==> src/rtl/nabp_image_reader_pkg.sv <==
// ============================================================================
// nabp_image_reader_pkg : shared types and derived constants for the image
//                         RAM read/write addressers.   Rev 1.0
// ============================================================================
`default_nettype none

package nabp_image_reader_pkg;

  localparam int IMAGE_SIZE_DEF       = 120;
  localparam int PARTITION_SIZE_DEF   = 16;
  localparam int NO_OF_PARTITIONS_DEF = 8;

  typedef enum logic [1:0] {
    RD_READY  = 2'd0,
    RD_X_SCAN = 2'd1,
    RD_Y_SCAN = 2'd2,
    RD_DRAIN  = 2'd3
  } reader_state_e;

  typedef enum logic {
    SCAN_X = 1'b0,
    SCAN_Y = 1'b1
  } scan_mode_e;

  function automatic int cnt_width(input int n);
    return (n > 1) ? $clog2(n) : 1;
  endfunction

  localparam int LAST_PARTITION_LINES =
    IMAGE_SIZE_DEF - (NO_OF_PARTITIONS_DEF - 1) * PARTITION_SIZE_DEF;
  localparam int BEATS_PER_PASS =
    2 * NO_OF_PARTITIONS_DEF * PARTITION_SIZE_DEF * IMAGE_SIZE_DEF;
  localparam int PART_CNT_WIDTH = cnt_width(NO_OF_PARTITIONS_DEF);
  localparam int LINE_CNT_WIDTH = cnt_width(PARTITION_SIZE_DEF);
  localparam int SCAN_CNT_WIDTH = cnt_width(IMAGE_SIZE_DEF);

endpackage

`default_nettype wire

==> src/rtl/nabp_image_reader_if.sv <==
// ============================================================================
// nabp_image_reader_if : host kick, image RAM read port and PE chain head.
// Optional hs_first_pass under NABP_IMAGE_READER_FIRST_PASS_CLEAR_EN. Rev 1.0
// ============================================================================
`default_nettype none

interface nabp_image_reader_if #(
  parameter int DATA_WIDTH = 16,
  parameter int ADDR_WIDTH = 14
);

  logic                  hs_kick;
`ifdef NABP_IMAGE_READER_FIRST_PASS_CLEAR_EN
  logic                  hs_first_pass;
`endif
  logic                  pe_ready;
  logic                  ir_rd_en;
  logic [ADDR_WIDTH-1:0] ir_rd_addr;
  logic [DATA_WIDTH-1:0] ir_rd_data;
  logic                  pe_valid;
  logic                  pe_pixel_valid;
  logic                  pe_scan_mode;
  logic [DATA_WIDTH-1:0] pe_data;
  logic                  pe_done;
  logic                  busy;

`ifdef NABP_IMAGE_READER_FIRST_PASS_CLEAR_EN
  modport master (
    input  hs_kick, hs_first_pass, pe_ready, ir_rd_data,
    output ir_rd_en, ir_rd_addr, pe_valid, pe_pixel_valid, pe_scan_mode,
           pe_data, pe_done, busy
  );
  modport slave (
    output hs_kick, hs_first_pass, pe_ready, ir_rd_data,
    input  ir_rd_en, ir_rd_addr, pe_valid, pe_pixel_valid, pe_scan_mode,
           pe_data, pe_done, busy
  );
`else
  modport master (
    input  hs_kick, pe_ready, ir_rd_data,
    output ir_rd_en, ir_rd_addr, pe_valid, pe_pixel_valid, pe_scan_mode,
           pe_data, pe_done, busy
  );
  modport slave (
    output hs_kick, pe_ready, ir_rd_data,
    input  ir_rd_en, ir_rd_addr, pe_valid, pe_pixel_valid, pe_scan_mode,
           pe_data, pe_done, busy
  );
`endif

endinterface

`default_nettype wire

==> src/rtl/nabp_partition_scan_counter.sv <==
// ============================================================================
// nabp_partition_scan_counter : partition/line/scan counter nest with wrap
//                               flags, shared by read and write addressers.
//                               Rev 1.0
// ============================================================================
`default_nettype none

module nabp_partition_scan_counter
  import nabp_image_reader_pkg::*;
#(
  parameter int IMAGE_SIZE       = IMAGE_SIZE_DEF,
  parameter int PARTITION_SIZE   = PARTITION_SIZE_DEF,
  parameter int NO_OF_PARTITIONS = NO_OF_PARTITIONS_DEF
) (
  input  logic                                     clk,
  input  logic                                     reset_n,
  input  logic                                     clear,
  input  logic                                     advance,
  input  logic                                     part_step,
  output logic [cnt_width(NO_OF_PARTITIONS)-1:0]   part,
  output logic [cnt_width(PARTITION_SIZE)-1:0]     line,
  output logic [cnt_width(IMAGE_SIZE)-1:0]         scan,
  output logic                                     scan_wrap,
  output logic                                     line_wrap,
  output logic                                     part_last
);

  localparam int PW = cnt_width(NO_OF_PARTITIONS);
  localparam int LW = cnt_width(PARTITION_SIZE);
  localparam int SW = cnt_width(IMAGE_SIZE);

  assign scan_wrap = (scan == SW'(IMAGE_SIZE - 1));
  assign line_wrap = (line == LW'(PARTITION_SIZE - 1));
  assign part_last = (part == PW'(NO_OF_PARTITIONS - 1));

  // part only advances when the caller says so: the x and y scans of one
  // partition share the same p.
  always_ff @(posedge clk) begin
    if (!reset_n || clear) begin
      part <= '0;
      line <= '0;
      scan <= '0;
    end else if (advance) begin
      scan <= scan_wrap ? '0 : scan + SW'(1);
      if (scan_wrap) begin
        line <= line_wrap ? '0 : line + LW'(1);
        if (line_wrap && part_step) begin
          part <= part_last ? '0 : part + PW'(1);
        end
      end
    end
  end

endmodule

`default_nettype wire

==> src/rtl/nabp_image_reader.sv <==
// ============================================================================
// nabp_image_reader : image RAM read addresser and PE-chain data streamer.
// Optional RAM-clear pass under NABP_IMAGE_READER_FIRST_PASS_CLEAR_EN. Rev 1.0
// ============================================================================
`default_nettype none

module nabp_image_reader
  import nabp_image_reader_pkg::*;
#(
  parameter int IMAGE_SIZE       = IMAGE_SIZE_DEF,
  parameter int PARTITION_SIZE   = PARTITION_SIZE_DEF,
  parameter int NO_OF_PARTITIONS = NO_OF_PARTITIONS_DEF,
  parameter int DATA_WIDTH       = 16,
  parameter int ADDR_WIDTH       = $clog2(IMAGE_SIZE * IMAGE_SIZE)
) (
  input  logic                 clk,
  input  logic                 reset_n,
  nabp_image_reader_if.master  bus
);

  localparam logic [1:0] ST_READY  = RD_READY;
  localparam logic [1:0] ST_X_SCAN = RD_X_SCAN;
  localparam logic [1:0] ST_Y_SCAN = RD_Y_SCAN;
  localparam logic [1:0] ST_DRAIN  = RD_DRAIN;

  localparam int PW = cnt_width(NO_OF_PARTITIONS);
  localparam int LW = cnt_width(PARTITION_SIZE);
  localparam int SW = cnt_width(IMAGE_SIZE);
  localparam int RW = cnt_width(NO_OF_PARTITIONS * PARTITION_SIZE) + 1;
  localparam int AW = ADDR_WIDTH;

  logic [1:0]            state;
  logic [AW-1:0]         addr;
  logic [AW-1:0]         x_base;
  logic [AW-1:0]         last_rd_addr;
  logic [RW-1:0]         part_base;
  logic [RW-1:0]         row;
  logic [PW-1:0]         part;
  logic [LW-1:0]         line;
  logic [SW-1:0]         scan;
  logic                  scan_wrap;
  logic                  line_wrap;
  logic                  part_last;
  logic                  line_end;
  logic                  pass_end;
  logic                  kick;
  logic                  issue;
  logic                  in_range;
  logic                  rd_en;
  logic                  first_pass;
  scan_mode_e            cur_mode;
  logic                  beat_valid;
  logic                  beat_pixel;
  scan_mode_e            beat_mode;
  logic                  beat_done;
  logic [DATA_WIDTH-1:0] beat_data;
  logic                  unused_cnt;

  nabp_partition_scan_counter #(
    .IMAGE_SIZE       (IMAGE_SIZE),
    .PARTITION_SIZE   (PARTITION_SIZE),
    .NO_OF_PARTITIONS (NO_OF_PARTITIONS)
  ) u_counter (
    .clk       (clk),
    .reset_n   (reset_n),
    .clear     (kick),
    .advance   (issue),
    .part_step (state == ST_Y_SCAN),
    .part      (part),
    .line      (line),
    .scan      (scan),
    .scan_wrap (scan_wrap),
    .line_wrap (line_wrap),
    .part_last (part_last)
  );

  // Addresses are tracked incrementally; p and s are only needed as wrap flags.
  assign unused_cnt = ^{part, scan};

  assign kick     = (state == ST_READY) && bus.hs_kick;
  assign issue    = ((state == ST_X_SCAN) || (state == ST_Y_SCAN)) && bus.pe_ready;
  assign cur_mode = (state == ST_Y_SCAN) ? SCAN_Y : SCAN_X;
  assign row      = part_base + RW'(line);
  assign in_range = (row < RW'(IMAGE_SIZE));
  assign line_end = scan_wrap && line_wrap;
  assign pass_end = line_end && part_last && (state == ST_Y_SCAN);
  assign rd_en    = issue && in_range && !first_pass;

`ifdef NABP_IMAGE_READER_FIRST_PASS_CLEAR_EN
  always_ff @(posedge clk) begin
    if (!reset_n) begin
      first_pass <= 1'b0;
    end else if (kick) begin
      first_pass <= bus.hs_first_pass;
    end
  end
`else
  assign first_pass = 1'b0;
`endif

  always_ff @(posedge clk) begin
    if (!reset_n) begin
      state        <= ST_READY;
      addr         <= '0;
      x_base       <= '0;
      part_base    <= '0;
      last_rd_addr <= '0;
      beat_valid   <= 1'b0;
      beat_pixel   <= 1'b0;
      beat_mode    <= SCAN_X;
      beat_done    <= 1'b0;
    end else begin
      beat_valid <= issue;
      beat_pixel <= issue && in_range;
      beat_mode  <= issue ? cur_mode : SCAN_X;
      beat_done  <= issue && pass_end;
      if (rd_en) begin
        last_rd_addr <= addr;
      end
      if (kick) begin
        state     <= ST_X_SCAN;
        addr      <= '0;
        x_base    <= '0;
        part_base <= '0;
      end else if (issue) begin
        if (state == ST_X_SCAN) begin
          // X row end rolls straight into the next row start, so +1 suffices.
          if (line_end) begin
            state <= ST_Y_SCAN;
            addr  <= AW'(part_base);
          end else begin
            addr <= addr + AW'(1);
          end
        end else if (line_end) begin
          if (part_last) begin
            state <= ST_DRAIN;
          end else begin
            state     <= ST_X_SCAN;
            x_base    <= x_base + AW'(PARTITION_SIZE * IMAGE_SIZE);
            addr      <= x_base + AW'(PARTITION_SIZE * IMAGE_SIZE);
            part_base <= part_base + RW'(PARTITION_SIZE);
          end
        end else if (scan_wrap) begin
          addr <= AW'(row + RW'(1));
        end else begin
          addr <= addr + AW'(IMAGE_SIZE);
        end
      end else if (state == ST_DRAIN) begin
        state <= ST_READY;
      end
    end
  end

  assign beat_data = (beat_pixel && !first_pass) ? bus.ir_rd_data : '0;

  assign bus.ir_rd_en       = rd_en;
  assign bus.ir_rd_addr     = rd_en ? addr : last_rd_addr;
  assign bus.pe_valid       = beat_valid;
  assign bus.pe_pixel_valid = beat_pixel;
  assign bus.pe_scan_mode   = beat_mode;
  assign bus.pe_data        = beat_data;
  assign bus.pe_done        = beat_done;
  assign bus.busy           = (state != ST_READY);

endmodule

`default_nettype wire

==> src/flat_wrapper.sv <==
// flat-port wrapper written by rule: the top's interface ports become plain ports
module nabp_image_reader_flat import nabp_image_reader_pkg::*;
#(
  parameter int IMAGE_SIZE       = IMAGE_SIZE_DEF,
  parameter int PARTITION_SIZE   = PARTITION_SIZE_DEF,
  parameter int NO_OF_PARTITIONS = NO_OF_PARTITIONS_DEF,
  parameter int DATA_WIDTH       = 16,
  parameter int ADDR_WIDTH       = $clog2(IMAGE_SIZE * IMAGE_SIZE)
)
  (clk, reset_n, bus_hs_kick, bus_pe_ready, bus_ir_rd_data, bus_ir_rd_en, bus_ir_rd_addr, bus_pe_valid, bus_pe_pixel_valid, bus_pe_scan_mode, bus_pe_data, bus_pe_done, bus_busy);
  nabp_image_reader_if #(.DATA_WIDTH(DATA_WIDTH), .ADDR_WIDTH(ADDR_WIDTH)) bus_i ();
  input  logic clk;
  input  logic reset_n;
  input wire logic [$bits(bus_i.hs_kick)-1:0] bus_hs_kick;
  input wire logic [$bits(bus_i.pe_ready)-1:0] bus_pe_ready;
  input wire logic [$bits(bus_i.ir_rd_data)-1:0] bus_ir_rd_data;
  output wire logic [$bits(bus_i.ir_rd_en)-1:0] bus_ir_rd_en;
  output wire logic [$bits(bus_i.ir_rd_addr)-1:0] bus_ir_rd_addr;
  output wire logic [$bits(bus_i.pe_valid)-1:0] bus_pe_valid;
  output wire logic [$bits(bus_i.pe_pixel_valid)-1:0] bus_pe_pixel_valid;
  output wire logic [$bits(bus_i.pe_scan_mode)-1:0] bus_pe_scan_mode;
  output wire logic [$bits(bus_i.pe_data)-1:0] bus_pe_data;
  output wire logic [$bits(bus_i.pe_done)-1:0] bus_pe_done;
  output wire logic [$bits(bus_i.busy)-1:0] bus_busy;
  assign bus_i.hs_kick = bus_hs_kick;
  assign bus_i.pe_ready = bus_pe_ready;
  assign bus_i.ir_rd_data = bus_ir_rd_data;
  assign bus_ir_rd_en = bus_i.ir_rd_en;
  assign bus_ir_rd_addr = bus_i.ir_rd_addr;
  assign bus_pe_valid = bus_i.pe_valid;
  assign bus_pe_pixel_valid = bus_i.pe_pixel_valid;
  assign bus_pe_scan_mode = bus_i.pe_scan_mode;
  assign bus_pe_data = bus_i.pe_data;
  assign bus_pe_done = bus_i.pe_done;
  assign bus_busy = bus_i.busy;
  nabp_image_reader #(.IMAGE_SIZE(IMAGE_SIZE), .PARTITION_SIZE(PARTITION_SIZE), .NO_OF_PARTITIONS(NO_OF_PARTITIONS), .DATA_WIDTH(DATA_WIDTH), .ADDR_WIDTH(ADDR_WIDTH)) u_core (.clk(clk), .reset_n(reset_n), .bus(bus_i));
endmodule
==> config.mk <==
export PLATFORM = asap7
export DESIGN_NAME = nabp_image_reader_flat
export DESIGN_NICKNAME = d
export VERILOG_FILES = /design/src/rtl/nabp_image_reader_pkg.sv /design/src/rtl/nabp_image_reader_if.sv /design/src/rtl/nabp_partition_scan_counter.sv /design/src/rtl/nabp_image_reader.sv /design/src/flat_wrapper.sv
export SDC_FILE = /design/constraint.sdc
export NUM_CORES = 1
export LEC_CHECK = 0
export BUFFER_PORTS_ARGS = -buffer_cell BUFx2_ASAP7_75t_R
export CAP_MARGIN = 5
export CORE_MARGIN = 0.75
export CORE_UTILIZATION = 33
export CORNER = WC
export DETAILED_ROUTE_END_ITERATION = 8
export GPL_TIMING_DRIVEN = 0
export PLACE_DENSITY = 0.64
export SLEW_MARGIN = 25
export SYNTH_ARGS = -nofsm -noshare
export SYNTH_HDL_FRONTEND = slang
export SYNTH_HIERARCHICAL = 1
export SYNTH_MINIMUM_KEEP_SIZE = 0
export SYNTH_SLANG_ARGS = --single-unit
==> constraint.sdc <==
# times in ps, capacitances in fF
create_clock -name clk -period 580 [get_ports clk]
set_clock_uncertainty 5 [all_clocks]
set_input_delay 29 -clock clk [delete_from_list [all_inputs] [get_ports clk]]
set_output_delay 29 -clock clk [all_outputs]
set_load 0.5 [all_outputs]
==> asap7_excerpts/config.mk <==
# Some lines of asap7/config.mk
# The design's config.mk overrides what is set with ?=.
export DONT_USE_CELLS          = *x1p*_ASAP7* *xp*_ASAP7*
export DONT_USE_CELLS          += SDF* ICG*
export MIN_ROUTING_LAYER       ?= M2
export MIN_CLK_ROUTING_LAYER   ?= M4
export MAX_ROUTING_LAYER       ?= M7
==> asap7_excerpts/tech.lef <==
# Some lines of asap7/lef/asap7_tech_1x_201209.lef
LAYER M2
  TYPE ROUTING ;
  DIRECTION HORIZONTAL ;
  WIDTH 0.018 ;
  PITCH 0.045 0.036 ;
END M2
LAYER M3
  TYPE ROUTING ;
  DIRECTION VERTICAL ;
  PITCH 0.036 ;
  WIDTH 0.018 ;
END M3
LAYER M4
  TYPE ROUTING ;
  DIRECTION HORIZONTAL ;
  PITCH 0.048 ;
  WIDTH 0.024 ;
END M4
LAYER M5
  TYPE ROUTING ;
  DIRECTION VERTICAL ;
  PITCH 0.048 ;
  WIDTH 0.024 ;
END M5
LAYER M6
  TYPE ROUTING ;
  DIRECTION HORIZONTAL ;
  PITCH 0.064 ;
  WIDTH 0.032 ;
END M6
LAYER M7
  TYPE ROUTING ;
  DIRECTION VERTICAL ;
  PITCH 0.064 ;
  WIDTH 0.032 ;
  TYPE ROUTING ;
  DIRECTION VERTICAL ;
END M7
# Some lines of asap7/lef/asap7sc7p5t_28_R_1x_220121a.lef
SITE asap7sc7p5t
  CLASS CORE ;
  SIZE 0.054 BY 0.270 ;
END asap7sc7p5t
==> asap7_excerpts/setRC.tcl <==
# Some lines of asap7/setRC.tcl
# Resistance in kohm and capacitance in fF, per um of wire. Final timing uses extracted values instead.
set_layer_rc -layer M2 -resistance 4.62311E-02 -capacitance 1.84542E-01
set_layer_rc -layer M3 -resistance 3.63251E-02 -capacitance 1.53955E-01
set_layer_rc -layer M4 -resistance 2.03083E-02 -capacitance 1.89434E-01
set_layer_rc -layer M5 -resistance 1.93005E-02 -capacitance 1.71593E-01
set_layer_rc -layer M6 -resistance 1.18619E-02 -capacitance 1.76146E-01
set_layer_rc -layer M7 -resistance 1.25311E-02 -capacitance 1.47030E-01
set_wire_rc -signal -resistance 3.23151E-02 -capacitance 1.73323E-01
set_wire_rc -clock -resistance 5.13971E-02 -capacitance 1.44549E-01
==> asap7_excerpts/cells.lib <==
/* An excerpt, not the whole library; the values are those that the flow read. Cells: for some kinds
   of gate, the type with the most instances after synthesis of run 1. Some cells of the worst setup
   path after synthesis of run 1 are included. Some of that path's arcs have their delay table, with
   only the index points near the path's slews and loads. Of an arc's conditions, only those that
   set its delay on the path are kept. Units and nominal conditions, the same in each file, are
   given once. Other cells, attributes and tables are omitted. */
/* asap7/lib/NLDM/asap7sc7p5t_AO_RVT_SS_nldm_211120.lib.gz */
library (asap7sc7p5t_AO_RVT_SS_nldm_211120) {
  delay_model : table_lookup;
  capacitive_load_unit (1,ff);
  leakage_power_unit : "1pW";
  time_unit : "1ps";
  voltage_unit : "1V";
  nom_temperature : 100;
  nom_voltage : 0.63;
  operating_conditions (PVT_0P63V_100C) {
    process : 1;
    temperature : 100;
    voltage : 0.63;
  }
  lu_table_template (delay_template_7x7_x1) {
    variable_1 : input_net_transition;
    variable_2 : total_output_net_capacitance;
  }
  cell (AO21x1_ASAP7_75t_R) {
    area : 0.08748;
    pin (Y) {
      direction : output;
      function : "(A1 * A2) + (B)";
      timing () {
        related_pin : "A2";
        timing_sense : positive_unate;
        timing_type : combinational;
        cell_rise (delay_template_7x7_x1) {
          index_1 ("20, 40, 80");
          index_2 ("2.88, 5.76");
          values ( \
            "44.0687, 62.605", \
            "49.6817, 68.3356", \
            "57.4692, 76.366" \
          );
        }
      }
    }
    pin (A1) {
      direction : input;
      capacitance : 0.514506;
      rise_capacitance : 0.514506;
      fall_capacitance : 0.50706;
    }
    pin (A2) {
      direction : input;
      capacitance : 0.528252;
      rise_capacitance : 0.528014;
      fall_capacitance : 0.528252;
    }
    pin (B) {
      direction : input;
      capacitance : 0.529141;
      rise_capacitance : 0.525341;
      fall_capacitance : 0.529141;
    }
  }
}
/* asap7/lib/NLDM/asap7sc7p5t_INVBUF_RVT_SS_nldm_220122.lib.gz */
library (asap7sc7p5t_INVBUF_RVT_SS_nldm_211120) {
  lu_table_template (delay_template_7x7_x1) {
    variable_1 : input_net_transition;
    variable_2 : total_output_net_capacitance;
  }
  cell (BUFx2_ASAP7_75t_R) {
    area : 0.0729;
    pin (Y) {
      direction : output;
      function : "A";
      timing () {
        related_pin : "A";
        timing_sense : positive_unate;
        timing_type : combinational;
        cell_rise (delay_template_7x7_x1) {
          index_1 ("5, 10, 20, 40, 80");
          index_2 ("1.44, 2.88, 5.76, 11.52");
          values ( \
            "24.4071, 29.7048, 39.3654, 58.0474", \
            "26.3042, 31.6256, 41.1868, 59.9505", \
            "29.897, 35.1704, 44.8399, 63.53", \
            "36.702, 41.9959, 51.6744, 70.2806", \
            "46.8935, 52.3365, 62.1418, 80.8792" \
          );
        }
      }
    }
    pin (A) {
      direction : input;
      capacitance : 0.5065;
      rise_capacitance : 0.5065;
      fall_capacitance : 0.506375;
    }
  }
  cell (INVx1_ASAP7_75t_R) {
    area : 0.04374;
    leakage_power () {
      value : 707.158;
    }
    pin (Y) {
      direction : output;
      function : "!A";
      timing () {
        related_pin : "A";
        timing_sense : negative_unate;
        timing_type : combinational;
        cell_rise (delay_template_7x7_x1) {
          index_1 ("20, 40");
          index_2 ("0.72, 1.44");
          values ( \
            "15.21, 20.0288", \
            "20.1677, 26.8262" \
          );
        }
      }
    }
    pin (A) {
      direction : input;
      capacitance : 0.578766;
      rise_capacitance : 0.578766;
      fall_capacitance : 0.578112;
    }
  }
}
/* asap7/lib/NLDM/asap7sc7p5t_OA_RVT_SS_nldm_211120.lib.gz */
library (asap7sc7p5t_OA_RVT_SS_nldm_211120) {
  lu_table_template (delay_template_7x7_x1) {
    variable_1 : input_net_transition;
    variable_2 : total_output_net_capacitance;
  }
  cell (OA21x2_ASAP7_75t_R) {
    area : 0.10206;
    pin (Y) {
      direction : output;
      function : "(A1 * B) + (A2 * B)";
      timing () {
        related_pin : "B";
        timing_sense : positive_unate;
        timing_type : combinational;
        when : "(A1 * !A2)";
        cell_rise (delay_template_7x7_x1) {
          index_1 ("20, 40");
          index_2 ("2.88, 5.76");
          values ( \
            "41.0318, 51.1656", \
            "45.9779, 56.11" \
          );
        }
      }
    }
    pin (A1) {
      direction : input;
      capacitance : 0.513005;
      rise_capacitance : 0.508331;
      fall_capacitance : 0.513005;
    }
    pin (A2) {
      direction : input;
      capacitance : 0.542924;
      rise_capacitance : 0.542924;
      fall_capacitance : 0.542145;
    }
    pin (B) {
      direction : input;
      capacitance : 0.531608;
      rise_capacitance : 0.531608;
      fall_capacitance : 0.525547;
    }
  }
}
/* asap7/lib/NLDM/asap7sc7p5t_SEQ_RVT_SS_nldm_220123.lib */
library (asap7sc7p5t_SEQ_RVT_SS_nldm_220123) {
  lu_table_template (delay_template_7x7) {
    variable_1 : input_net_transition;
    variable_2 : total_output_net_capacitance;
  }
  cell (DFFHQNx1_ASAP7_75t_R) {
    area : 0.2916;
    leakage_power () {
      value : 3148.24;
    }
    pin (QN) {
      direction : output;
      function : "IQN";
      timing () {
        related_pin : "CLK";
        timing_sense : non_unate;
        timing_type : rising_edge;
        cell_fall (delay_template_7x7) {
          index_1 ("5, 10, 20");
          index_2 ("0.72, 1.44, 2.88");
          values ( \
            "68.9433, 77.2515, 90.3294", \
            "70.7562, 79.0601, 92.1511", \
            "74.375, 82.6789, 95.7604" \
          );
        }
      }
    }
    pin (CLK) {
      direction : input;
      capacitance : 0.446638;
      rise_capacitance : 0.446567;
      fall_capacitance : 0.446638;
    }
    pin (D) {
      direction : input;
      capacitance : 0.524726;
      rise_capacitance : 0.524726;
      fall_capacitance : 0.518657;
    }
    ff (IQN,IQNN) {
      clocked_on : "CLK";
      next_state : "!D";
    }
  }
}
/* asap7/lib/NLDM/asap7sc7p5t_SIMPLE_RVT_SS_nldm_211120.lib.gz */
library (asap7sc7p5t_SIMPLE_RVT_SS_nldm_211120) {
  lu_table_template (delay_template_7x7_x1) {
    variable_1 : input_net_transition;
    variable_2 : total_output_net_capacitance;
  }
  cell (AND2x2_ASAP7_75t_R) {
    area : 0.08748;
    leakage_power () {
      value : 2258.46;
    }
    pin (Y) {
      direction : output;
      function : "(A * B)";
      timing () {
        related_pin : "A";
        timing_sense : positive_unate;
        timing_type : combinational;
        cell_rise (delay_template_7x7_x1) {
          index_1 ("40, 80, 160");
          index_2 ("2.88, 5.76");
          values ( \
            "42.8406, 52.8431", \
            "50.621, 60.8046", \
            "61.563, 71.9783" \
          );
        }
      }
    }
    pin (A) {
      direction : input;
      capacitance : 0.447496;
      rise_capacitance : 0.447496;
      fall_capacitance : 0.437154;
    }
    pin (B) {
      direction : input;
      capacitance : 0.490388;
      rise_capacitance : 0.489888;
      fall_capacitance : 0.490388;
    }
  }
  cell (OR4x2_ASAP7_75t_R) {
    area : 0.11664;
    pin (Y) {
      direction : output;
      function : "(A) + (B) + (C) + (D)";
      timing () {
        related_pin : "D";
        timing_sense : positive_unate;
        timing_type : combinational;
        cell_fall (delay_template_7x7_x1) {
          index_1 ("20, 40, 80");
          index_2 ("1.44, 2.88");
          values ( \
            "73.4772, 80.8113", \
            "76.6052, 83.9316", \
            "82.3761, 89.707" \
          );
        }
      }
    }
    pin (A) {
      direction : input;
      capacitance : 0.552405;
      rise_capacitance : 0.552405;
      fall_capacitance : 0.549539;
    }
    pin (B) {
      direction : input;
      capacitance : 0.507768;
      rise_capacitance : 0.502004;
      fall_capacitance : 0.507768;
    }
    pin (C) {
      direction : input;
      capacitance : 0.505396;
      rise_capacitance : 0.498599;
      fall_capacitance : 0.505396;
    }
    pin (D) {
      direction : input;
      capacitance : 0.523285;
      rise_capacitance : 0.51394;
      fall_capacitance : 0.523285;
    }
  }
}
## Word level (Yosys, flattened, before mapping)

Cells that the tools add are included.

- $lt $le $gt $ge: 1
- Reduce and logical (&&, ||, !) cells: 23
- Equality and inequality tests: 9
- Add/subtract/negate cells: 9
- Mux-type cells: 18
- Bitwise operators: 3

Operators by type and width:

| kind | number |
|---|---|
| $mux 14 | 6 |
| $mux 16 | 1 |
| $add 14x1->14 const B | 1 |
| $add 14x11->14 const B | 1 |
| $add 14x7->14 const B | 1 |
| $mux 2 | 6 |
| $reduce_and 2->1 | 5 |
| $add 8x1->9 const B | 1 |
| $add 8x4->8 | 1 |
| $add 8x5->8 const B | 1 |
| $logic_and 1x1->1 | 8 |
| $lt 8x7->1 const B | 1 |
| $add 7x1->7 const B | 1 |
| $eq 7x7->1 const B | 1 |
| $mux 7 | 1 |
| $add 4x1->4 const B | 1 |
| $eq 2x2->1 const B | 2 |
| $eq 4x4->1 const B | 1 |
| $mux 4 | 1 |
| $reduce_and 4->1 | 1 |
| $reduce_bool 2->1 | 2 |
| $add 3x1->3 const B | 1 |
| $eq 3x3->1 const B | 1 |
| $mux 3 | 1 |
| 12 further kinds | 16 |

- Input port bits: 20
- Register bits after elaboration: 70
- Logic and storage cells: 76
- Output and inout port bits: 36

## Longest topological paths before layout

Gate-level depths: netlist of run 1.

- Depth after elaboration: 6
- Mapped depth: 11
- Gate-level depth less buffers: 8

## By module

Netlist of run 1, hierarchy kept.

Modules (own cells, without submodules):

| module | cells each | seq. area each (µm²) | instances | area an instance (µm²) |
|---|---|---|---|---|
| nabp_image_reader | 362 | 13.122 | 1 | 44.075 |
| nabp_partition_scan_counter | 85 | 4.082 | 1 | 10.425 |

## Least setup slack after synthesis of run 1

OpenSTA, ideal clock, no wires.

- Path type: register to register
- Start: register u_core.u_counter.scan[5]
- End: register u_core.addr[12]
- Period minus slack after synthesis: 614.4 ps
- Stages on the path, launching flop included: 12
- Path slack: -34.4 ps
- Required time: 547.4 ps
- Setup time: 27.6 ps
- Data arrival time: 581.8 ps
- Buffers on the path: 3
- Path through: DFFHQNx1 OR4x1 OR4x2 INVx1 BUFx2 AND2x2 OA21x2 AO21x1 BUFx2 AO21x1 OA211x2 BUFx2

- Word-level cells in the longest chain between the ends: 4
- Elaborated cells on any way between the ends: 8
- Classes of those cells: 2 x eq/ne; 4 x mux; 2 x reduce/logical

Ends and longest elaborated chain:

| what | RTL line | text |
|---|---|---|
| from (decl) | nabp_partition_scan_counter.sv:22 | `output logic [cnt_width(IMAGE_SIZE)-1:0] scan,` |
| from (signal assigned) | nabp_partition_scan_counter.sv:44 | `scan <= scan_wrap ? '0 : scan + SW'(1);` |
| $eq 7x7->1 * | nabp_partition_scan_counter.sv:32 | `assign scan_wrap = (scan == SW'(IMAGE_SIZE - 1));` |
| net u_core.scan_wrap | nabp_image_reader.sv:41 | `logic scan_wrap;` |
| $logic_and 1x1->1 / $mux 14 (equally long branches) | nabp_image_reader.sv:85, nabp_image_reader.sv:143 |  |
| $ne 3x3->1 (no line), or another cell as far along | n/a |  |
| $reduce_and 2->1 (no line) / $mux 14 (equally long branches) | n/a |  |
| to (signal assigned) | nabp_image_reader.sv:130 | `addr <= AW'(part_base);` |
| to (signal assigned) | nabp_image_reader.sv:132 | `addr <= addr + AW'(1);` |
| to (signal assigned) | nabp_image_reader.sv:140 | `addr <= x_base + AW'(PARTITION_SIZE * IMAGE_SIZE);` |
| to (decl) | nabp_image_reader.sv:33 | `logic [AW-1:0] addr;` |

The timed path passes the listed nets; every way through them passes the cells marked *.
A chain may end at the register's enable or synchronous reset.

## Final worst setup path of run 1

- Start: register u_core.u_counter.scan[5]
- End: register u_core.part_base[7]

- Word-level cells in the longest chain between the ends: 3

Ends and longest elaborated chain:

| what | RTL line | text |
|---|---|---|
| $eq 7x7->1 | nabp_partition_scan_counter.sv:32 |  |
| net u_core.scan_wrap | nabp_image_reader.sv:41 |  |
| $logic_and 1x1->1 | nabp_image_reader.sv:85 | `assign line_end = scan_wrap && line_wrap;` |
| $reduce_and 4->1 (no line) | n/a |  |
| to (signal assigned) | nabp_image_reader.sv:141 | `part_base <= part_base + RW'(PARTITION_SIZE);` |
| to (decl) | nabp_image_reader.sv:36 | `logic [RW-1:0] part_base;` |

The timed path passes the listed nets, and every way through them passes these cells.

## Cells and area after synthesis of run 1, for the excerpt's cell types

Instances and area:

| library cell | number | area (µm²) |
|---|---|---|
| DFFHQNx1 | 59 | 17.204 |
| AND2x2 | 46 | 4.024 |
| INVx1 | 44 | 1.925 |
| BUFx2 | 36 | 2.624 |
| OA21x2 | 16 | 1.633 |
| AO21x1 | 12 | 1.050 |
| OR4x2 | 2 | 0.233 |
| other types (28) | 232 | 25.807 |
| all cells | 447 | 54.500 |

## Worst setup path after synthesis of run 1, arc by arc

OpenSTA, ideal clock, no wires.

- Path type: register to register
- Clock arrival at the launching flip-flop: 0.0 ps

Arc by arc:

| library cell | timing arc | edges | input transition (ps) | load (fF) | cell delay (ps) |
|---|---|---|---|---|---|
| DFFHQNx1 | CLK -> QN | rise -> fall | 0.0 | 2.74 | 87.2 |
| OR4x1 | C -> Y | fall -> fall | 53.5 | 0.99 | 66.7 |
| OR4x2 | D -> Y | fall -> fall | 25.7 | 0.58 | 70.0 |
| INVx1 | A -> Y | fall -> rise | 23.2 | 0.51 | 14.5 |
| BUFx2 | A -> Y | rise -> rise | 15.3 | 5.87 | 43.5 |
| AND2x2 | A -> Y | rise -> rise | 47.1 | 4.48 | 49.8 |
| OA21x2 | B -> Y | rise -> rise | 39.7 | 3.77 | 49.1 |
| AO21x1 | A2 -> Y | rise -> rise | 35.6 | 3.05 | 49.5 |
| BUFx2 | A -> Y | rise -> rise | 49.6 | 7.03 | 58.3 |
| AO21x1 | B -> Y | rise -> rise | 55.6 | 0.45 | 31.9 |
| OA211x2 | A1 -> Y | rise -> rise | 14.0 | 0.51 | 36.2 |
| BUFx2 | A -> Y | rise -> rise | 16.2 | 0.52 | 25.2 |

- Data arrival time: 581.8 ps
- Required time: 547.4 ps
- Path slack: -34.4 ps

==> results.sh, run 1 <==
export IMPL_dr_pass1_iters=4
export IMPL_syn_avg_cell_area_um2=0.123
export IMPL_ctsLongestPathBuffers=2
export IMPL_cts_buffers=9
export IMPL_insertedDiodeCount=0
export IMPL_combPwrFrac=0.158
export IMPL_dr_total_vias=4151
export IMPL_cp_max_fo=6
export IMPL_routed_via_density=6.62
export IMPL_power_density_nw_per_um2=3180
export IMPL_drtAntennaViolNets=0
export IMPL_final_min_clock_period_ps=565
export IMPL_ff2ff_setup_slack_ps=15
export IMPL_area_delta_synth_final_pct=19.4
export IMPL_netSwitchingPower_w=0.0000490
export IMPL_swShare=0.237
export IMPL_clockPowerShare=0.362
export IMPL_grt_total_usage=0.0666
export IMPL_dp_hpwl_um=832
export IMPL_tritoncts="done"
export IMPL_max_freq_ghz=1.77
export IMPL_cts_htree_levels=3
export IMPL_maxCapViolCount=0
export IMPL_fin_cells=627
export IMPL_syn_instance_count=443
export IMPL_root_buffer="BUFx4"
export IMPL_outcome="finished, final reports clean"
export IMPL_critical_path_class="flip-flop to flip-flop"
export IMPL_grt_pass1_vias=3812
export IMPL_p_int_w=0.000156
export IMPL_die_h_um=14.3
export IMPL_drtIter0Drc=101
export IMPL_period_share=0.974
export IMPL_grt_pass1_wl_mm=1.80
export IMPL_crit_required_ps=645
export IMPL_clkTransAtPathRegs_ps=30
export IMPL_synth_warnings=34
export IMPL_final_setup_viol_count=0
export IMPL_syn_cell_area_um2=54.3
export IMPL_multi_input_area_um2=31.9
export IMPL_pwr_share_seq=0.480
export IMPL_nets=549
export IMPL_overflow=0
export IMPL_max_slew_margin=0.634
export IMPL_wirelength_mm=1.11
export IMPL_start_util=0.334
export IMPL_vdd_drop_max_mv=0.936
export IMPL_tightest_slew_ps=117
export IMPL_core_area_um2=162
export IMPL_slew_violations=0
export IMPL_worstPathArrival_ps=630
export IMPL_synthesis_nets=463
export IMPL_regArea_um2=17.2
export IMPL_clk_latency_ps=89
export IMPL_die_x_um=14.3
export IMPL_place_area_um2=61.2
export IMPL_fp_dieArea_um2=205
export IMPL_grt_setup_unrepaired="false"
export IMPL_critPathCaptureType="flip-flop"
export IMPL_grt_max_degree=13
export IMPL_rows=47
export IMPL_portBuffers=55
export IMPL_drc=0
export IMPL_design_area_um2=64.8
export IMPL_hp_class="input port to flip-flop"
export IMPL_p_leak_nw=942
export IMPL_drive_above_1_share=0.486
export IMPL_final_hold_viol_count=0
export IMPL_io_pins=56
export IMPL_start_kind="flip-flop"
export IMPL_finish_utilization=0.399
export IMPL_cts_sinks=59
export IMPL_wl_per_cell_um=1.78
export IMPL_fillers=814
export IMPL_place_congestion=0.586
export IMPL_hold_ws_ps=4.98
export IMPL_place_inst=592
==> flip-flops by register name (all words and copies together), names as in the netlist, 2 cells and up <==
name                   count
u_core/x_base              7
u_core/u_counter/part      3
u_core/last_rd_addr       14
u_core/u_counter/line      4
u_core/part_base           4
u_core/state               2
u_core/u_counter/scan      7
u_core/addr               14
==> worst max-delay path, stage by stage (launching register included) <==
cell      delay (ps)
DFFHQNx1          92
OR4x1             63
OR4x2             74
INVx2             15
BUFx6f            28
NAND2x2           17
OR5x1             97
OR4x1             70
XOR2x2            53
AND2x2            28
==> per-stage QoR <==
step	power (W)	TNS [ps]	worst slack, ps
6_report	0.000206	0	15.1
5_1_grt	0.000213	0	0.103
4_1_cts	0.000208	0	0.313
3_5_place_dp	0.000134	-642	-43.6
3_3_place_gp	0.000134	-631	-44.4
2_1_floorplan	0.000126	0	0.161
==> timing repair <==
action,in CTS,in global routing
pin swaps,5,5
setup buffers,11,6
hold endpoints to repair,5,0
resized for setup,6,4
hold buffers,3,0
setup endpoints to repair,40,26
==> worst paths after layout <==
kind / from / end / cells past startpoint
worst min-delay path: reset_n / u_core/u_counter/line[1]$_SDFFE_PP0P_ / 4
worst min register to register: u_core/u_counter/line[3]$_SDFFE_PP0P_ / u_core/u_counter/line[3]$_SDFFE_PP0P_ / 1
worst max register to register: u_core/u_counter/scan[5]$_SDFFE_PP0P_ / u_core/part_base[7]$_SDFFE_PP0P_ / 9
worst max-delay path: u_core/u_counter/scan[5]$_SDFFE_PP0P_ / u_core/part_base[7]$_SDFFE_PP0P_ / 9
==> power by group through the flow <==
stage | registers [W] | logic [W] | clock network (W)
global placement | 0.000103 | 0.0000313 | 0
detailed placement | 0.000103 | 0.0000315 | 0
finish | 0.0000990 | 0.0000326 | 0.0000748
floorplan | 0.000102 | 0.0000235 | 0
CTS | 0.0000990 | 0.0000325 | 0.0000765
global route | 0.0000990 | 0.0000343 | 0.0000797
==> metal layers <==
metal	global-route usage	routed length [um]	part of all wire
M7	0	0	0
M6	0	0	0
M5	0.0198	20	0.018
M4	0.0195	97	0.087
M3	0.131	530	0.48
M2	0.153	465	0.42
==> cell type report <==
type,instances,area share
Timing Repair Buffer,75,0.0855
Buffer,43,0.0587
Multi-Input combinational cell,299,0.492
Clock buffer,15,0.0270
Tap cell,94,0.0423
Sequential cell,59,0.265
Inverter,42,0.0290
==> cells in the final DEF, fill, tap and decap left out, drive strengths merged <==
| master | count |
|---|---|
| AOI21 | 22 |
| NOR2 | 6 |
| OA222 | 1 |
| OR2 | 5 |
| AO222 | 1 |
| OR3 | 21 |
| OR4 | 12 |
| INV | 42 |
| AND3 | 44 |
| NAND2 | 20 |
| AO21 | 12 |
| OA211 | 15 |
| OA221 | 1 |
| AO221 | 4 |
| DFFHQN | 59 |
| XNOR2 | 13 |
| OR5 | 5 |
| AND2 | 47 |
| BUF | 133 |
| XOR2 | 14 |
| OA21 | 16 |
| AO32 | 7 |
| OAI21 | 23 |
| NOR3 | 1 |
| OA31 | 1 |
| AND4 | 8 |
Note: power is estimated with default switching activity, not from simulation.
==> run 2: changes to the inputs <==
--- a/config.mk
+++ b/config.mk
@@ -12,7 +12,8 @@
 export CORNER = WC
 export DETAILED_ROUTE_END_ITERATION = 8
 export GPL_TIMING_DRIVEN = 0
-export PLACE_DENSITY = 0.64
+export MAX_ROUTING_LAYER = M5
+export PLACE_DENSITY = 0.62
 export SLEW_MARGIN = 25
 export SYNTH_ARGS = -nofsm -noshare
 export SYNTH_HDL_FRONTEND = slang
==> constraint.sdc (replaced) <==
# times in ps, capacitances in fF
create_clock -name clk -period 690 [get_ports clk]
set_clock_uncertainty 5 [all_clocks]
set_input_delay 34.5 -clock clk [delete_from_list [all_inputs] [get_ports clk]]
set_output_delay 34.5 -clock clk [all_outputs]
set_load 0.5 [all_outputs]
==> results.sh, run 2 (synthesized netlist as in run 1, its figures left out) <==
export IMPL_outcome="finished, final reports clean"
export IMPL_critPathCaptureType="flip-flop"
export IMPL_r2r_start="u_core/u_counter/scan[0]$_SDFFE_PP0P_"
export IMPL_grt_max_degree=13
export IMPL_insertedDiodeCount=0
export IMPL_worstPathArrival_ps=728
export IMPL_grt_pass1_vias=3776
export IMPL_die_x_um=14.3
export IMPL_area_delta_synth_final_pct=17.5
export IMPL_cts_htree_levels=3
export IMPL_final_hold_viol_count=0
export IMPL_io_pins=56
export IMPL_cts_buffers=9
export IMPL_cp_slowest_cell="DFFHQNx1"
export IMPL_drc=0
export IMPL_grt_pass1_wl_mm=1.78
export IMPL_start_kind="flip-flop"
export IMPL_place_inst=592
export IMPL_grt_setup_unrepaired="false"
export IMPL_dr_total_vias=3978
export IMPL_setup_tns_ps=0
export IMPL_power_density_nw_per_um2=3050
export IMPL_worstHoldEndpoint="u_core/bus.pe_scan_mode$_SDFF_PN0_"
export IMPL_timing_rr_end="u_core/addr[12]$_SDFFE_PP0P_"
export IMPL_final_min_clock_period_ps=661
export IMPL_wirelength_mm=1.08
export IMPL_finish_utilization=0.393
export IMPL_overflow=0
export IMPL_tightest_slew_ps=105
export IMPL_ctsLongestPathBuffers=2
export IMPL_worst_slack_ps=29.3
export IMPL_mostFrequentLayoutCells="94 x BUFx2, 59 x DFFHQNx1, 46 x AND2x2"
export IMPL_cts_sinks=59
export IMPL_max_freq_ghz=1.51
export IMPL_place_area_um2=61.1
export IMPL_clkTransAtPathRegs_ps=33
export IMPL_max_slew_margin=0.672
export IMPL_fp_dieArea_um2=205
export IMPL_p_leak_nw=916
export IMPL_rows=47
export IMPL_crit_family="simple AND/OR/NAND/NOR gates"
export IMPL_routed_via_density=6.51
export IMPL_wl_per_cell_um=1.77
export IMPL_hold_start="bus_pe_ready"
export IMPL_portBuffers=55
export IMPL_core_area_um2=162
export IMPL_vdd_drop_max_mv=1.15
export IMPL_dp_hpwl_um=832
export IMPL_period_share=0.958
export IMPL_hold_depth=3
export IMPL_r2r_worst_path_cells=11
export IMPL_ff2ff_setup_slack_ps=29
export IMPL_path_cells="OR4x1, OR4x2, INVx1, BUFx2, AND2x2, OA21x2, AO21x1, BUFx3, AO21x1, OA211x2, BUFx2"
export IMPL_root_buffer="BUFx4"
export IMPL_drtIter0Drc=150
export IMPL_slew_violations=0
export IMPL_dr_pass1_iters=4
export IMPL_tritoncts="done"
export IMPL_maxCapViolCount=0
export IMPL_place_ws_ps=19.2
export IMPL_design_area_um2=63.8
export IMPL_die_h_um=14.3
export IMPL_final_setup_viol_count=0
export IMPL_cp_max_fo=10
export IMPL_crit_required_ps=757
export IMPL_cpPeakStageDelay_ps=101
export IMPL_grt_total_usage=0.0857
export IMPL_largestRegisters="u_core/addr x14, u_core/last_rd_addr x14"
export IMPL_clk_latency_ps=90
export IMPL_place_congestion=0.620
export IMPL_start_util=0.334
export IMPL_final_common_cell="BUFx2"
export IMPL_hp_class="input port to flip-flop"
export IMPL_drtAntennaViolNets=0
export IMPL_nets=532
export IMPL_critical_path_class="flip-flop to flip-flop"
export IMPL_drive_above_1_share=0.460
export IMPL_fin_cells=611
export IMPL_critPathBufInv=4
run 2: cell types whose count changed in the layout (fill, tap and decap cells not counted), sizes merged:
cell | before | now
BUF | 133 | 117
run 2: cell type report:
class                           instances  area (um^2)
Fill cell                             819         98.6
Multi-Input combinational cell        299         31.7
Sequential cell                        59         17.2
Timing Repair Buffer                   58         4.23
Buffer                                 43         3.60
Tap cell                               94         2.74
Clock buffer                           16         2.51
Inverter                               42         1.87
run 2: metal layers:
metal,wire (um),GRT usage,up-vias
M1,-,-,1655
M2,471,0.165,2082
M3,492,0.122,218
M4,97,0.0170,23
M5,21,0.0180,0
M6,0,-,0
M7,0,-,-
run 2: timing repair:
action                                  4_1_cts  5_1_grt
hold buffers                                  3        0
gates resized for setup                       0        1
endpoints found under the hold margin         4        0
endpoints found under the setup margin        0        1
setup buffers                                 0        0
run 2: worst max-delay path by stage:
stage	endpoint	cells past startpoint	startpoint
2_1_floorplan	u_core/addr[12]$_SDFFE_PP0P_	11	u_core/u_counter/scan[0]$_SDFFE_PP0P_
3_3_place_gp	u_core/addr[12]$_SDFFE_PP0P_	11	u_core/u_counter/scan[0]$_SDFFE_PP0P_
3_5_place_dp	u_core/addr[12]$_SDFFE_PP0P_	11	u_core/u_counter/scan[0]$_SDFFE_PP0P_
4_1_cts	u_core/addr[12]$_SDFFE_PP0P_	11	u_core/u_counter/scan[0]$_SDFFE_PP0P_
5_1_grt	u_core/addr[12]$_SDFFE_PP0P_	11	u_core/u_counter/scan[0]$_SDFFE_PP0P_
6_report	u_core/addr[12]$_SDFFE_PP0P_	11	u_core/u_counter/scan[0]$_SDFFE_PP0P_
run 2: metrics by stage:
stage	total power (W)	hold WS, ps
after floorplan	0.000106	32.4
after global placement	0.000113	72.3
after detailed placement	0.000113	71.3
after CTS	0.000196	3.48
after global routing	0.000201	0.940
final	0.000195	7.04
run 2: report_power, final:
group / switching, W / internal, W
Clock: 0.0000292 / 0.0000556
Sequential: 0.00000100 / 0.0000821
Combinational: 0.0000121 / 0.0000139
run 2: worst min-delay path, delay by kind of cell:
family	cells	cell delay, ps
AND/OR/NAND/NOR	1	29
buffers and inverters	2	57
==> run 3: changes to the inputs <==
--- a/config.mk
+++ b/config.mk
@@ -14,9 +14,7 @@
 export GPL_TIMING_DRIVEN = 0
 export MAX_ROUTING_LAYER = M5
 export PLACE_DENSITY = 0.62
-export SLEW_MARGIN = 25
+export SLEW_MARGIN = 20
 export SYNTH_ARGS = -nofsm -noshare
 export SYNTH_HDL_FRONTEND = slang
-export SYNTH_HIERARCHICAL = 1
-export SYNTH_MINIMUM_KEEP_SIZE = 0
 export SYNTH_SLANG_ARGS = --single-unit
==> results.sh, run 3 <==
export IMPL_outcome="finished, final reports clean"
export IMPL_critPathCaptureType="output port"
export IMPL_synthesis_nets=451
export IMPL_yosys_area_top_type="DFFHQNx1"
export IMPL_die_x_um=14.4
export IMPL_vdd_drop_max_mv=0.816
export IMPL_tritoncts="done"
export IMPL_wl_per_cell_um=1.93
export IMPL_largestRegisters="u_core.addr x14, u_core.last_rd_addr x14"
export IMPL_grt_pass1_vias=3754
export IMPL_yosysMostFrequentCell="AND2x2"
export IMPL_m2_length_um=494
export IMPL_rows=47
export IMPL_mostFrequentLayoutCells="96 x BUFx2, 61 x AND2x2, 59 x DFFHQNx1"
export IMPL_final_min_clock_period_ps=603
export IMPL_endpoint="bus_ir_rd_addr[5]"
export IMPL_syn_instance_count=431
export IMPL_area_delta_synth_final_pct=15.9
export IMPL_fp_dieArea_um2=207
export IMPL_clkTransAtPathRegs_ps=31
export IMPL_routed_wl_m4_um=92
export IMPL_ys_seq_area_frac=0.313
export IMPL_final_hold_viol_count=0
export IMPL_grt_total_usage=0.0912
export IMPL_timing_rr_end="u_core.addr[11]$_SDFFE_PP0P_"
export IMPL_hp_class="input port to flip-flop"
export IMPL_dr_pass1_iters=4
export IMPL_portBuffers=55
export IMPL_root_buffer="BUFx4"
export IMPL_p_leak_nw=899
export IMPL_maxCapViolCount=0
export IMPL_slew_violations=0
export IMPL_finish_utilization=0.390
export IMPL_start_kind="flip-flop"
export IMPL_drc=0
export IMPL_period_share=0.874
export IMPL_critical_path_class="flip-flop to output port"
export IMPL_grt_max_degree=11
export IMPL_worstPathArrival_ps=564
export IMPL_synth_cell_types=33
export IMPL_power_density_nw_per_um2=2770
export IMPL_cp_max_fo=10
export IMPL_cts_sinks=59
export IMPL_r2r_worst_path_cells=8
export IMPL_dp_hpwl_um=869
export IMPL_wirelength_mm=1.16
export IMPL_hold_ws_ps=0.703
export IMPL_ys_ff_latch=59
export IMPL_start_util=0.337
export IMPL_io_pins=56
export IMPL_tightest_slew_ps=158
export IMPL_r2r_start="u_core.u_counter.line[0]$_SDFFE_PP0P_"
export IMPL_synth_warnings=1
export IMPL_cts_htree_levels=3
export IMPL_design_area_um2=63.6
export IMPL_max_slew_margin=0.507
export IMPL_grt_pass1_wl_mm=1.86
export IMPL_syn_avg_cell_area_um2=0.127
export IMPL_nets=520
export IMPL_syn_cell_area_um2=54.9
export IMPL_clk_latency_ps=91
export IMPL_place_congestion=0.605
export IMPL_drive_above_1_share=0.501
export IMPL_place_area_um2=61.6
export IMPL_drtAntennaViolNets=0
export IMPL_synth_async_reset_ratio=0
export IMPL_synth_top_cells_by_count="61 x AND2x2, 59 x DFFHQNx1, 35 x BUFx2"
export IMPL_synth_area_leaders="DFFHQNx1 31%, AND2x2 9.7%, BUFx2 4.6%, AOI21x1 4.5%, XOR2x2 4.1%"
export IMPL_final_setup_viol_count=0
export IMPL_synth_flop_cell="DFFHQNx1"
export IMPL_insertedDiodeCount=0
export IMPL_crit_required_ps=651
export IMPL_cts_repair_resized=0
export IMPL_ctsLongestPathBuffers=2
export IMPL_die_h_um=14.4
export IMPL_wl_m3_um=548
export IMPL_grt_setup_unrepaired="false"
export IMPL_final_common_cell="BUFx2"
export IMPL_startpoint="u_core.state[0]$_SDFFE_PN0P_"
export IMPL_cts_buffers=9
export IMPL_drtIter0Drc=93
export IMPL_overflow=0
export IMPL_ff2ff_setup_slack_ps=151
export IMPL_yosysTopAreaCellShare=0.313
export IMPL_core_area_um2=163
export IMPL_routed_via_density=6.77
export IMPL_dr_total_vias=4055
export IMPL_setup_tns_ps=0
export IMPL_max_freq_ghz=1.66
## run 3: how the worst min path moves through the flow
stage | startpoint | to | slack (ps) | cells past startpoint
2_1_floorplan | bus_pe_ready | u_core.bus.pe_valid$_SDFF_PN0_ | 32 | 1
3_3_place_gp | bus_pe_ready | u_core.bus.pe_valid$_SDFF_PN0_ | 71 | 2
3_5_place_dp | bus_pe_ready | u_core.bus.pe_valid$_SDFF_PN0_ | 71 | 2
4_1_cts | bus_pe_ready | u_core.bus.pe_scan_mode$_SDFF_PN0_ | 0.4 | 3
5_1_grt | reset_n | u_core.x_base[9]$_SDFFE_PP0P_ | 2 | 3
6_report | reset_n | u_core.x_base[7]$_SDFFE_PP0P_ | 0.7 | 3
## run 3: repair_timing
item / 4_1_cts / 5_1_grt
endpoints found under the hold margin: 2 / 1
hold buffers: 2 / 1
setup buffers: 0 / 0
## run 3: metrics by stage
| stage | std cells | worst slack, ps | total power, W |
|---|---|---|---|
| 2_1_floorplan | 431 | 183 | 0.000108 |
| 3_3_place_gp | 580 | 159 | 0.000116 |
| 3_5_place_dp | 580 | 156 | 0.000116 |
| 4_1_cts | 598 | 83.4 | 0.000177 |
| 5_1_grt | 599 | 57.9 | 0.000182 |
| 6_report | 599 | 87.0 | 0.000176 |
## run 3: report_power, final
part / total (W) / internal [W] / switching, W
sequential: 0.0000841 / 0.0000825 / 0.00000141
clock: 0.0000632 / 0.0000351 / 0.0000280
combinational: 0.0000291 / 0.0000145 / 0.0000139
total: 0.000176 / 0.000132 / 0.0000433
## run 3: cell families (layout without fill, tap and decap cells)
kind of cell           after synthesis  count (layout)  synth area share
AND/OR/NAND/NOR                    177             177             0.302
buffers and inverters               66             140            0.0831
XOR/XNOR                            26              26            0.0762
AO/OA/AOI/OAI                      103             103             0.225
flip-flops                          59              59             0.313
## run 3: worst max-delay path, cell delays in order (launching register included)
cell and delay (ps):
DFFHQNx1 115, XOR2x2 66, AND2x2 56, NAND3x2 56, INVx2 35, BUFx3 46, AND2x2 36, AOI21x1 22
BUFx2 34
## run 3: final cells by class
class / count / area, um^2
buffer: 43 / 3.54
clock buffer: 16 / 1.78
fill: 780 / 99.5
inverter: 23 / 1.02
multi-input combinational: 306 / 33.1
sequential: 59 / 17.2
tap: 94 / 2.74
timing repair buffer: 58 / 4.23
## run 3: metal layers
| layer | GRT usage | part of all wire |
|---|---|---|
| M7 | - | 0 |
| M2 | 0.160 | 0.43 |
| M4 | 0.0240 | 0.080 |
| M5 | 0.0187 | 0.019 |
| M6 | - | 0 |
| M3 | 0.138 | 0.47 |
